`src/rtl/cache_mem_arbiter.sv`:
```
// cache_mem_arbiter: single-port RAM arbiter between the icache and dcache.
// One word per grant; every completion returns to IDLE before the next grant.
// Build option: define ARB_RR_EN for round-robin arbitration between the two
// caches; left undefined, the dcache always wins a contested IDLE cycle.
//
// Handshake: a cache raises its enable(s) with a stable address and holds
// them while its wait is 1. Its wait is 0 for exactly one cycle, the cycle
// the granted RAM access returns ACCESS, and load data is valid only then.
// Dropping the enables before that cycle abandons the request.
//
// arb_state exposes the FSM state for observation: 0=IDLE, 1=GNT_I, 2=GNT_D.
module cache_mem_arbiter #(
   parameter int ADDR_W = 32,
   parameter int DATA_W = 32
) (
   input  logic              CLK,
   input  logic              RST,
   input  logic              iREN,
   input  logic [ADDR_W-1:0] iaddr,
   output logic              iwait,
   output logic [DATA_W-1:0] iload,
   input  logic              dREN,
   input  logic              dWEN,
   input  logic [ADDR_W-1:0] daddr,
   input  logic [DATA_W-1:0] dstore,
   output logic              dwait,
   output logic [DATA_W-1:0] dload,
   output logic              ramREN,
   output logic              ramWEN,
   output logic [ADDR_W-1:0] ramaddr,
   output logic [DATA_W-1:0] ramstore,
   input  logic [DATA_W-1:0] ramload,
   input  logic [1:0]        ramstate,
   output logic [1:0]        arb_state
);

   localparam logic [1:0] RAM_ACCESS = 2'd2;

   typedef enum logic [1:0] {
      IDLE  = 2'd0,
      GNT_I = 2'd1,
      GNT_D = 2'd2
   } state_t;

   state_t state;
   state_t next_state;
   logic   d_req;

   assign d_req     = dREN | dWEN;
   assign arb_state = state;

   // Load data is a straight pass-through; caches qualify it with their wait.
   assign iload = ramload;
   assign dload = ramload;

`ifdef ARB_RR_EN
   // 1 = the dcache wins the next contested IDLE cycle.
   logic rr_ptr;

   // Point at the other source after each completed word.
   always_ff @(posedge CLK) begin
      if (RST) begin
         rr_ptr <= 1'b0;
      end else if (!iwait) begin
         rr_ptr <= 1'b1;
      end else if (!dwait) begin
         rr_ptr <= 1'b0;
      end
   end
`endif

   // State register.
   always_ff @(posedge CLK) begin
      if (RST) begin
         state <= IDLE;
      end else begin
         state <= next_state;
      end
   end

   // Arbitration, RAM port drive, wait generation and next state.
   always_comb begin
      next_state = state;
      ramREN     = 1'b0;
      ramWEN     = 1'b0;
      ramaddr    = '0;
      ramstore   = '0;
      iwait      = 1'b1;
      dwait      = 1'b1;
      case (state)
         IDLE: begin
`ifdef ARB_RR_EN
            if (d_req && (!iREN || rr_ptr)) begin
               next_state = GNT_D;
            end else if (iREN) begin
               next_state = GNT_I;
            end
`else
            if (d_req) begin
               next_state = GNT_D;
            end else if (iREN) begin
               next_state = GNT_I;
            end
`endif
         end
         GNT_I: begin
            ramaddr = iaddr;
            if (!iREN) begin
               // Abandoned before ACCESS: release the RAM without completing.
               next_state = IDLE;
            end else begin
               ramREN = 1'b1;
               if (ramstate == RAM_ACCESS) begin
                  iwait      = 1'b0;
                  next_state = IDLE;
               end
            end
         end
         GNT_D: begin
            ramaddr  = daddr;
            ramstore = dstore;
            if (!d_req) begin
               next_state = IDLE;
            end else begin
               // A write takes precedence when both enables are high.
               if (dWEN) begin
                  ramWEN = 1'b1;
               end else begin
                  ramREN = 1'b1;
               end
               if (ramstate == RAM_ACCESS) begin
                  dwait      = 1'b0;
                  next_state = IDLE;
               end
            end
         end
         default: begin
            next_state = IDLE;
         end
      endcase
   end

endmodule
```
`config.mk`:
```
export PLATFORM = ihp-sg13g2
export DESIGN_NAME = cache_mem_arbiter
export DESIGN_NICKNAME = d
export VERILOG_FILES = /design/src/rtl/cache_mem_arbiter.sv
export SDC_FILE = /design/constraint.sdc
export NUM_CORES = 1
export LEC_CHECK = 0
export BUFFER_PORTS_ARGS = -buffer_cell sg13g2_buf_2
export CAP_MARGIN = 20
export CORE_MARGIN = 20
export CORE_UTILIZATION = 28
export DETAILED_ROUTE_END_ITERATION = 16
export PLACE_DENSITY = 0.95
export SKIP_LAST_GASP = 1
export SLEW_MARGIN = 40
export SYNTH_ARGS = -nofsm -noshare
export SYNTH_HDL_FRONTEND = slang
export SYNTH_SLANG_ARGS = --single-unit
```
`constraint.sdc`:
```
create_clock -name CLK -period 2.32 [get_ports CLK]
set_input_delay 0.464 -clock CLK [delete_from_list [all_inputs] [get_ports CLK]]
set_output_delay 0.464 -clock CLK [all_outputs]
set_load 0.05 [all_outputs]
```
======== Word-level counts from Yosys, hierarchy flattened ========
Cells that the tools add are included.
storage, ports and cells
  flip-flop bits (word level) ............. 2
  output and inout bits ................... 134
  bits of input ports ..................... 135
cells by class
  multiplexer cells ....................... 20
  equality and inequality tests ........... 4
  reductions and logical operators ........ 1
  bitwise logic cells ..................... 1
operators with widths
  operator                                                         number
  32-bit one-hot mux with 2 select lines                           1
  32-bit 2-to-1 mux                                                1
  1-bit 2-to-1 mux                                                 11
  2-bit 2-to-1 mux                                                 5
  2-bit one-hot mux with 3 select lines                            1
  2-bit == test, second input constant                             2
  3-bit != test, second input constant                             1
  2-bit by 1-bit == test with 1-bit output, second input constant  1
  2-bit logical NOT                                                1
  1-bit one-hot mux with 2 select lines                            1
  1-bit OR                                                         1

======== Depth between registers and ports, before layout ========
Gate-level depths: netlist (run 1).
  depth in word-level cells ............... 4
  depth in mapped cells ................... 5
  mapped depth without buffers ............ 3

======== Worst setup path after synthesis (run 1) ========
Ideal clock, no wire load.
  path kind ............................... register to output
  from .................................... register state[1] (netlist: arb_state[1])
  to ...................................... output port dwait
  data required time ...................... 1.856 ns
  stages on the path, launching flop included .. 6
  arrival ................................. 1.086 ns
  buffers on the path ..................... 3
  slack ................................... 0.770 ns
  cells stage by stage .................... dfrbpq_1 > nor2b_2 > buf_8 > buf_16 > buf_16 > nand3_1
between the ends
  cells in the longest elaborated chain, start to end .. 2
ends and longest elaborated chain
  element                 RTL line  text
  from (decl)             45        state_t state;
  from (signal assigned)  77        state <= next_state;
  2-bit == test           90        case (state)
  1-bit 2-to-1 mux        90
  to (decl)               26        output logic dwait,
No other way between the ends.

======== Final worst setup path (run 1) ========
  from .................................... register state[1] (netlist: arb_state[1])
  to ...................................... output port ramaddr[15]
between the ends
  cells in the longest elaborated chain, start to end .. 2
  elaborated cells between the ends (all ways) .. 3
ends and longest elaborated chain
  element                                                                           RTL line  text
  2-bit == test / 2-bit by 1-bit == test with 1-bit output (equally long branches)  90
  32-bit one-hot mux with 2 select lines *                                          90
  to (decl)                                                                         30        output logic [ADDR_W-1:0] ramaddr,
Mark *: on every way between the ends. The rest lies on a longest branch, timed or not.

==> results.toml, run 1 <==
[run_status]
outcome = "complete, no violations"

[finish]
syn2layout_area_growth_pct = 50.5
antenna_cells = 0
fin_cells = 309
nets = 446
drive_gt1_share_pct = 57.0
largest_register_ffs = 2

[global_routing]
grt_pass1_vias = 1489
grt_overflow = 0
grt_antenna_before_repair = 0
grt_start_max_net_pins = 9
grt_pass1_wl_um = 11100
grtUsageTotal_pct = 7.13

[die]
start_util_pct = 30.4
nWellTaps = 0
die_w_um = 122
rows = 20
io_pins = 269
core_area_um2 = 6130
die-area_um2 = 14800
die_h_um = 122

[synthesis]
synth_area_leaders = "buf_1 25%, a22oi_1 19%, and2_1 16%"
yosys_register_bits = 2
syn_inst = 191
synth_ff_type = "dfrbpq_1"
ys_seq_area_share_pct = 5.25
synth_top_area_share_pct = 24.9
synth.avg_cell_area_um2 = 9.77
yosys.cell_count.top_type = "buf_1"
yosys-top-cells-count = "64 x buf_1, 34 x inv_1, 33 x a22oi_1, 33 x and2_1"
ys_warn_count = 1
synth_cell_types = 18
yosysTopAreaCell = "buf_1"
netlist_area_um2 = 1870

[placement]
port_buffers = 172
hpwlAfterDp_um = 7630
dpl.cell_count = 306
gp_congestion = 0.581

[timing]
fin_skew_ns = 0.000479
hold_viol_final = 0
maxSlewViolCount = 0
drv_fanout = 0
finalSetupViolations = 0
slew_headroom_pct = 88.6
rsz0062_at_grt = "false"
fmax_mhz = 579
period_needed_ns = 1.73
setup_tns_ns = 0
finalCritPeriodShare_pct = 74.4
worst_slew_pin_slew_ns = 0.286

[worst_setup_path]
cp_data_arrival_time_ns = 1.26
r2r-end = "arb_state[0]"
end_kind = "primary output"
critPathSlowestCell = "dfrbpq_1"
critPathLaunch = "arb_state[1]"
path_cells = "nor2b_2 > buf_1 > buf_1 > buf_1 > a22oi_1 > inv_1 > buf_2"
critPathLaunchType = "flip-flop"
timing.critical_path.mode_cell = "buf_1"
worstRegToRegCells = 2
crit_type = "flip-flop to primary output"
r2r_setup_slack_ns = 1.66
rr_startpoint = "arb_state[0]"
cp.required_ns = 1.86
cp_max_fo = 8
cpPeakStageDelay_ns = 0.21

[routing]
first_iter_violations = 68
first_pass_iters = 4
drtAntennaViolNets = 0
wl_per_cell_um = 26.9
via_per_inst = 4.65
vias = 1437
drt_wl_total_um = 8300
drcViolationCount = 0

[hold_path]
hold_depth = 1
hold-path-endpoint = "arb_state[0]"
hp-start = "arb_state[1]"
hold_path_class = "flip-flop to flip-flop"

[pwr]
p_sw_uw = 204
p_per_area_nw_per_um2 = 145
p_clk_share_pct = 14.9
irDropWorstVdd_uv = 940
p_int_uw = 205
pwr-share-seq_pct = 12.2
p_total_uw = 409
pwr-share-comb_pct = 72.9
p_leak_nw = 230
switching_share_pct = 49.9

[clocking]
cts_tree = "built"
clockRootBuffer = "buf_4"
cts_buffer_depth = 2
postCtsSetupRepairBufs = 0
cts_resized = 0
clock_sinks = 2
htreeDepth = 1
cts_buffers = 3
hold_buffers = 0
path_clk_slew_ns = 0.02
clk_latency_ns = 0.15

[run]
cap_violations = 0
stage by stage:
stage / hold slack [ns] / utilization (%) / worst slack, ns / instance area [µm²]
after CTS: 0.308 / 45.8 / 0.597 / 2810
after detailed placement: 0.302 / 45.1 / 0.766 / 2770
after floorplan: 0.439 / - / 0.770 / 1870
final: 0.308 / 45.8 / 0.594 / 2810
after global placement: 0.292 / 45.1 / 0.789 / 2770
after global routing: 0.338 / 45.8 / 0.463 / 2810
worst max-delay path by stage:
stage                        to  slack (ns)
floorplan                 dwait        0.77
global placement     ramaddr[1]        0.79
detailed placement   ramaddr[5]        0.77
CTS                  ramaddr[1]        0.60
global route         ramaddr[9]        0.46
finish              ramaddr[15]        0.59
cells in the final DEF (no fill, tap or decap):
cell type,netlist,final
a21oi_1,1,1
buf_2,0,172
nor2b_1,3,3
nor2_1,1,1
buf_4,4,3
nand3_1,2,2
buf_1,64,18
nor4_1,1,1
nor2b_2,1,1
and2_1,33,33
tiehi,1,2
or2_1,1,1
a22oi_1,33,33
mux2_1,1,1
inv_1,34,34
nand2_1,1,1
dfrbpq_1,2,2
routing by layer:
metal / wire length, µm / up-vias / GRT usage, %
Metal1: - / 774 / -
Metal2: 3690 / 621 / 15.6
Metal3: 4290 / 42 / 12.2
Metal4: 323 / 0 / 1.24
Metal5: 0 / - / 0
power by group through the flow:
stage,clock [mW],combinational [mW],sequential (mW)
after floorplan,0,0.316,0.0529
after global placement,0,0.294,0.0500
after detailed placement,0,0.298,0.0501
after CTS,0.0625,0.299,0.0498
after global routing,0.0666,0.315,0.0501
final,0.0609,0.298,0.0498
worst max-delay path, delay by kind of cell (launching register included):
family	cells	cell delay [ns]
buffers and inverters	5	0.69
flip-flops	1	0.21
AND/OR/NAND/NOR	1	0.12
AO/OA/AOI/OAI	1	0.09
final cells by class:
| cell class | instances | area [µm²] |
|---|---|---|
| Fill cell | 389 | 3320 |
| Timing Repair Buffer | 190 | 1690 |
| Multi-Input combinational cell | 78 | 778 |
| Inverter | 34 | 185 |
| Sequential cell | 2 | 98.0 |
| Clock buffer | 3 | 43.5 |
| Tie cell | 2 | 14.5 |
cell families after synthesis:
kind of cell	synth area share [%]
AND/OR/NAND/NOR	21.0
other	0.389
AO/OA/AOI/OAI	19.7
flip-flops	5.25
buffers and inverters	52.7
multiplexers	0.972
No activity file was read; power rests on OpenSTA's default activity.
==> run 2: changes to the inputs <==
Settings changed: CORE_UTILIZATION 28 to 26, PLACE_DENSITY 0.95 to 0.91.
Clock period 2.32 ns to 1.8 ns, I/O delays scaled along.
==> run 2 against run 1 <==
  * Worst hold slack better by 0.0047 ns
  * Clock skew is essentially flat
  * Worst setup slack got worse by 0.36 ns
  * Die area grew 5.1%
  * Wire length rose by 0.51%
  * Clock power up 28%
  * Combinational power is 30% higher
  * Utilization is 3.6 points lower
  * Final area rose by 0.77%
  * Final cell count grew 0.97%
  * Critical path type unchanged
  * Critical endpoint is now ramaddr[16]
==> results.toml, run 2 (synthesis results as in run 1) <==
[clocking]
cts_resized = 0
clockRootBuffer = "buf_4"
path_clk_slew_ns = 0.02
cts_tree = "built"
cts_buffers = 3
clock_sinks = 2
postCtsSetupRepairBufs = 0
htreeDepth = 1
hold_buffers = 0
clk_latency_ns = 0.15
cts_buffer_depth = 2

[routing]
via_per_inst = 4.69
drtAntennaViolNets = 0
wl_per_cell_um = 26.7
drt_wl_total_um = 8350
first_iter_violations = 49
drcViolationCount = 0
vias = 1463
first_pass_iters = 4

[die]
start_util_pct = 27.8
core_area_um2 = 6710
die_h_um = 125
io_pins = 269
rows = 21
die-area_um2 = 15600
nWellTaps = 0
die_w_um = 125

[timing]
slew_headroom_pct = 93.5
period_needed_ns = 1.57
maxSlewViolCount = 0
fin_skew_ns = 0.000743
worst_slew_pin_slew_ns = 0.162
rsz0062_at_grt = "false"
drv_fanout = 0
hold_viol_final = 0
setup_tns_ns = 0
finalCritPeriodShare_pct = 87.0
hold_ws_ns = 0.312
fmax_mhz = 639
finalSetupViolations = 0

[worst_setup_path]
r2r-end = "arb_state[0]"
cp_max_fo = 8
timing.critical_path.mode_cell = "buf_1"
r2r_setup_slack_ns = 1.14
worstRegToRegCells = 2
critPathSlowestCell = "dfrbpq_1"
end_kind = "primary output"
path_cells = "nor2b_1 > buf_1 > buf_1 > a22oi_1 > inv_1 > buf_2"
critPathLaunchType = "flip-flop"
crit_type = "flip-flop to primary output"
cp_data_arrival_time_ns = 1.21
cpPeakStageDelay_ns = 0.22
cp.required_ns = 1.44
rr_startpoint = "arb_state[0]"

[global_routing]
grtUsageTotal_pct = 6.74
grt_start_max_net_pins = 9
grt_use_metal3_pct = 11.3
grt_util_metal2_pct = 15.9
grt_use_metal4_pct = 0.391
grt_overflow = 0
grt_antenna_before_repair = 0
busiest_layer = "Metal2"
grt_pass1_vias = 1500
grt_pass1_wl_um = 11400

[placement]
dpl_cell_area_um2 = 2790
gp_congestion = 0.603
dpl.cell_count = 309
port_buffers = 172
hpwlAfterDp_um = 7770

[finish]
layout_common_cells = "172 x buf_2, 34 x inv_1, 33 x a22oi_1, 33 x and2_1, 21 x buf_1"
multiInputGateArea_um2 = 778
fin_cells = 312
drive_gt1_share_pct = 56.4
syn2layout_area_growth_pct = 51.7
nets = 449
nFillCells = 429
final_cell_area_um2 = 2830
seqCellArea_um2 = 98.0
antenna_cells = 0
largest_register_ffs = 2
layout_commonest_cell = "buf_2"

[pwr]
p_leak_nw = 266
p_total_uw = 528
irDropWorstVdd_uv = 984
p_per_area_nw_per_um2 = 187

[run]
cap_violations = 0

[hold_path]
hp-start = "arb_state[1]"
hold-path-endpoint = "arb_state[0]"
hold_depth = 1
hold_path_class = "flip-flop to flip-flop"

[run_status]
outcome = "complete, no violations"
run 2: through the flow:
| step | setup WS (ns) | utilization, % |
|---|---|---|
| floorplan | 0.354 | - |
| global placement | 0.421 | 41.6 |
| detailed placement | 0.389 | 41.6 |
| CTS | 0.221 | 42.2 |
| global route | 0.116 | 42.2 |
| finish | 0.234 | 42.2 |
run 2: worst max path at each step:
stage | startpoint | end | slack, ns
floorplan | arb_state[1] | dwait | 0.35
global placement | arb_state[1] | ramstore[15] | 0.42
detailed placement | arb_state[0] | ramaddr[16] | 0.39
CTS | arb_state[0] | ramaddr[16] | 0.22
global route | arb_state[0] | ramaddr[16] | 0.12
finish | arb_state[0] | ramaddr[16] | 0.23
run 2: cell type report:
| cell class | count | area share [%] |
|---|---|---|
| clock buffers | 3 | 1.54 |
| inverters | 34 | 6.53 |
| multi-input cells | 78 | 27.5 |
| flip-flops and latches | 2 | 3.46 |
| tie cells | 2 | 0.512 |
| repair buffers | 193 | 60.5 |
run 2: per-layer routing:
layer   vias up  routed length, µm
Metal5        -                  0
Metal2      653               4160
Metal3       30               4010
Metal4        0                168
Metal1      780                  -
run 2: where the power goes:
part	internal (mW)	total (mW)	switching (mW)
sequential	0.0627	0.0643	0.00161
clock	0.0602	0.0782	0.0177
combinational	0.141	0.386	0.245
run 2: worst max-delay path, delay by kind of cell (launching register included):
family / cells / cell delay, ns
buf+inv: 4 / 0.56
compound gates: 1 / 0.11
simple gates: 1 / 0.16
flops: 1 / 0.22
==> run 3: changes to the inputs <==
--- a/config.mk
+++ b/config.mk
@@ -7,3 +7,3 @@
 export LEC_CHECK = 0
-export BUFFER_PORTS_ARGS = -buffer_cell sg13g2_buf_2
+export BUFFER_PORTS_ARGS = -buffer_cell sg13g2_buf_4
 export CAP_MARGIN = 20
==> constraint.sdc (replaced) <==
create_clock -name CLK -period 1.8 [get_ports CLK]
set_input_delay 0.09 -clock CLK [delete_from_list [all_inputs] [get_ports CLK]]
set_output_delay 0.09 -clock CLK [all_outputs]
set_load 0.05 [all_outputs]
==> run 3 against run 2 <==
  * Sequential cell count unchanged
  * Clock skew down 0.00066 ns
  * Final area up 32%
  * Worst setup slack better by 0.20 ns
==> results.toml, run 3 (synthesis results as in run 1) <==
[clocking]
postCtsSetupRepairBufs = 0
clock_sinks = 2
cts_resized = 0
cts_buffers = 3
hold_buffers = 0
clockRootBuffer = "buf_4"
clk_latency_ns = 0.15
cts_buffer_depth = 2
path_clk_slew_ns = 0.02
htreeDepth = 1
cts_tree = "built"

[die]
nWellTaps = 0
start_util_pct = 27.8
core_area_um2 = 6710
die_w_um = 125
rows = 21
io_pins = 269
die_h_um = 125
die-area_um2 = 15600

[pwr]
p_leak_nw = 232
p_per_area_nw_per_um2 = 165
irDropWorstVdd_uv = 800
p_total_uw = 619

[finish]
layout_commonest_cell = "buf_4"
drive_gt1_share_pct = 57.5
syn2layout_area_growth_pct = 100
nets = 445
layout_common_cells = "175 x buf_4, 34 x inv_1, 33 x a22oi_1, 33 x and2_1, 16 x buf_1"
largest_register_ffs = 2
antenna_cells = 0

[worst_setup_path]
cpPeakStageDelay_ns = 0.23
worstRegToRegCells = 2
critical_path_buf_inv_count = 4
end_kind = "primary output"
cp_data_arrival_time_ns = 1.27
crit_family = "buffers and inverters"
critPathLaunchType = "flip-flop"
path_cells = "nor2b_1 > buf_1 > buf_1 > a22oi_1 > inv_1 > buf_4"
critPathSlowestCell = "dfrbpq_1"
crit_type = "flip-flop to primary output"
timing.critical_path.mode_cell = "buf_1"
crit_cells = 6
cp.required_ns = 1.71
cp_max_fo = 8

[timing]
drv_fanout = 0
maxSlewViolCount = 0
finalCritPeriodShare_pct = 75.7
rsz0062_at_grt = "false"
finalSetupViolations = 0
hold_ws_ns = 0.0830
hold_viol_final = 0
fin_skew_ns = 0.0000809
period_needed_ns = 1.36
slew_headroom_pct = 92.7
fmax_mhz = 734
setup_tns_ns = 0
worst_slew_pin_slew_ns = 0.183

[routing]
drt_wl_total_um = 9210
vias = 1476
wl_per_cell_um = 29.9
first_iter_violations = 52
drcViolationCount = 0
via_per_inst = 4.79
drtAntennaViolNets = 0
first_pass_iters = 4

[global_routing]
grt_pass1_wl_um = 12300
grt_util_metal2_pct = 18.3
grtUsageTotal_pct = 7.46
grt_use_metal3_pct = 12.0
grt_start_max_net_pins = 9
grt_overflow = 0
busiest_layer = "Metal2"
grt_pass1_vias = 1442
grt_use_metal4_pct = 0.391
grt_antenna_before_repair = 0

[run]
cap_violations = 0

[run_status]
outcome = "complete, no violations"

[placement]
gp_congestion = 0.625
port_buffers = 172
hpwlAfterDp_um = 8650

[hold_path]
hold_path_class = "primary input to flip-flop"
hold_depth = 2
==> run 3: cell types whose count changed in the layout (fill, tap and decap cells not counted), sizes merged <==
cell	before	now
buf	196	192
==> run 3: layer usage <==
metal	vias up	wire length [µm]
Metal5	-	0
Metal4	0	175
Metal3	38	4380
Metal2	669	4650
Metal1	769	-
==> run 3: worst register-to-register path: cells and delay by family (launching register included) <==
family | cells | stage delay (ns)
AND/OR/NAND/NOR | 1 | 0.10
flip-flops | 1 | 0.23
multiplexers | 1 | 0.19
==> run 3: power by group <==
part / internal (mW) / switching, mW
Sequential: 0.0627 / 0.00174
Combinational: 0.227 / 0.252
Clock: 0.0602 / 0.0149
==> run 3: metrics by stage <==
stage	instance area [µm²]	util [%]	cells	setup slack [ns]
floorplan	1870	-	192	0.624
global placement	3700	55.1	305	0.634
detailed placement	3700	55.1	305	0.597
CTS	3740	55.8	308	0.429
global route	3740	55.8	308	0.311
finish	3740	55.8	308	0.438
==> run 3: layout make-up <==
type	instances	area, µm²
Clock buffer	3	43.5
Fill cell	382	2960
Inverter	34	185
Multi-Input combinational cell	78	778
Sequential cell	2	98.0
Tie cell	2	14.5
Timing Repair Buffer	189	2620
==> run 3: path summary, 6_finish.rpt <==
path,startpoint,end,slack [ns]
worst max-delay path,arb_state[0],ramaddr[31],0.44
worst min-delay path,RST,arb_state[0],0.08
worst max register to register,arb_state[0],arb_state[0],1.14
worst min register to register,arb_state[1],arb_state[0],0.32
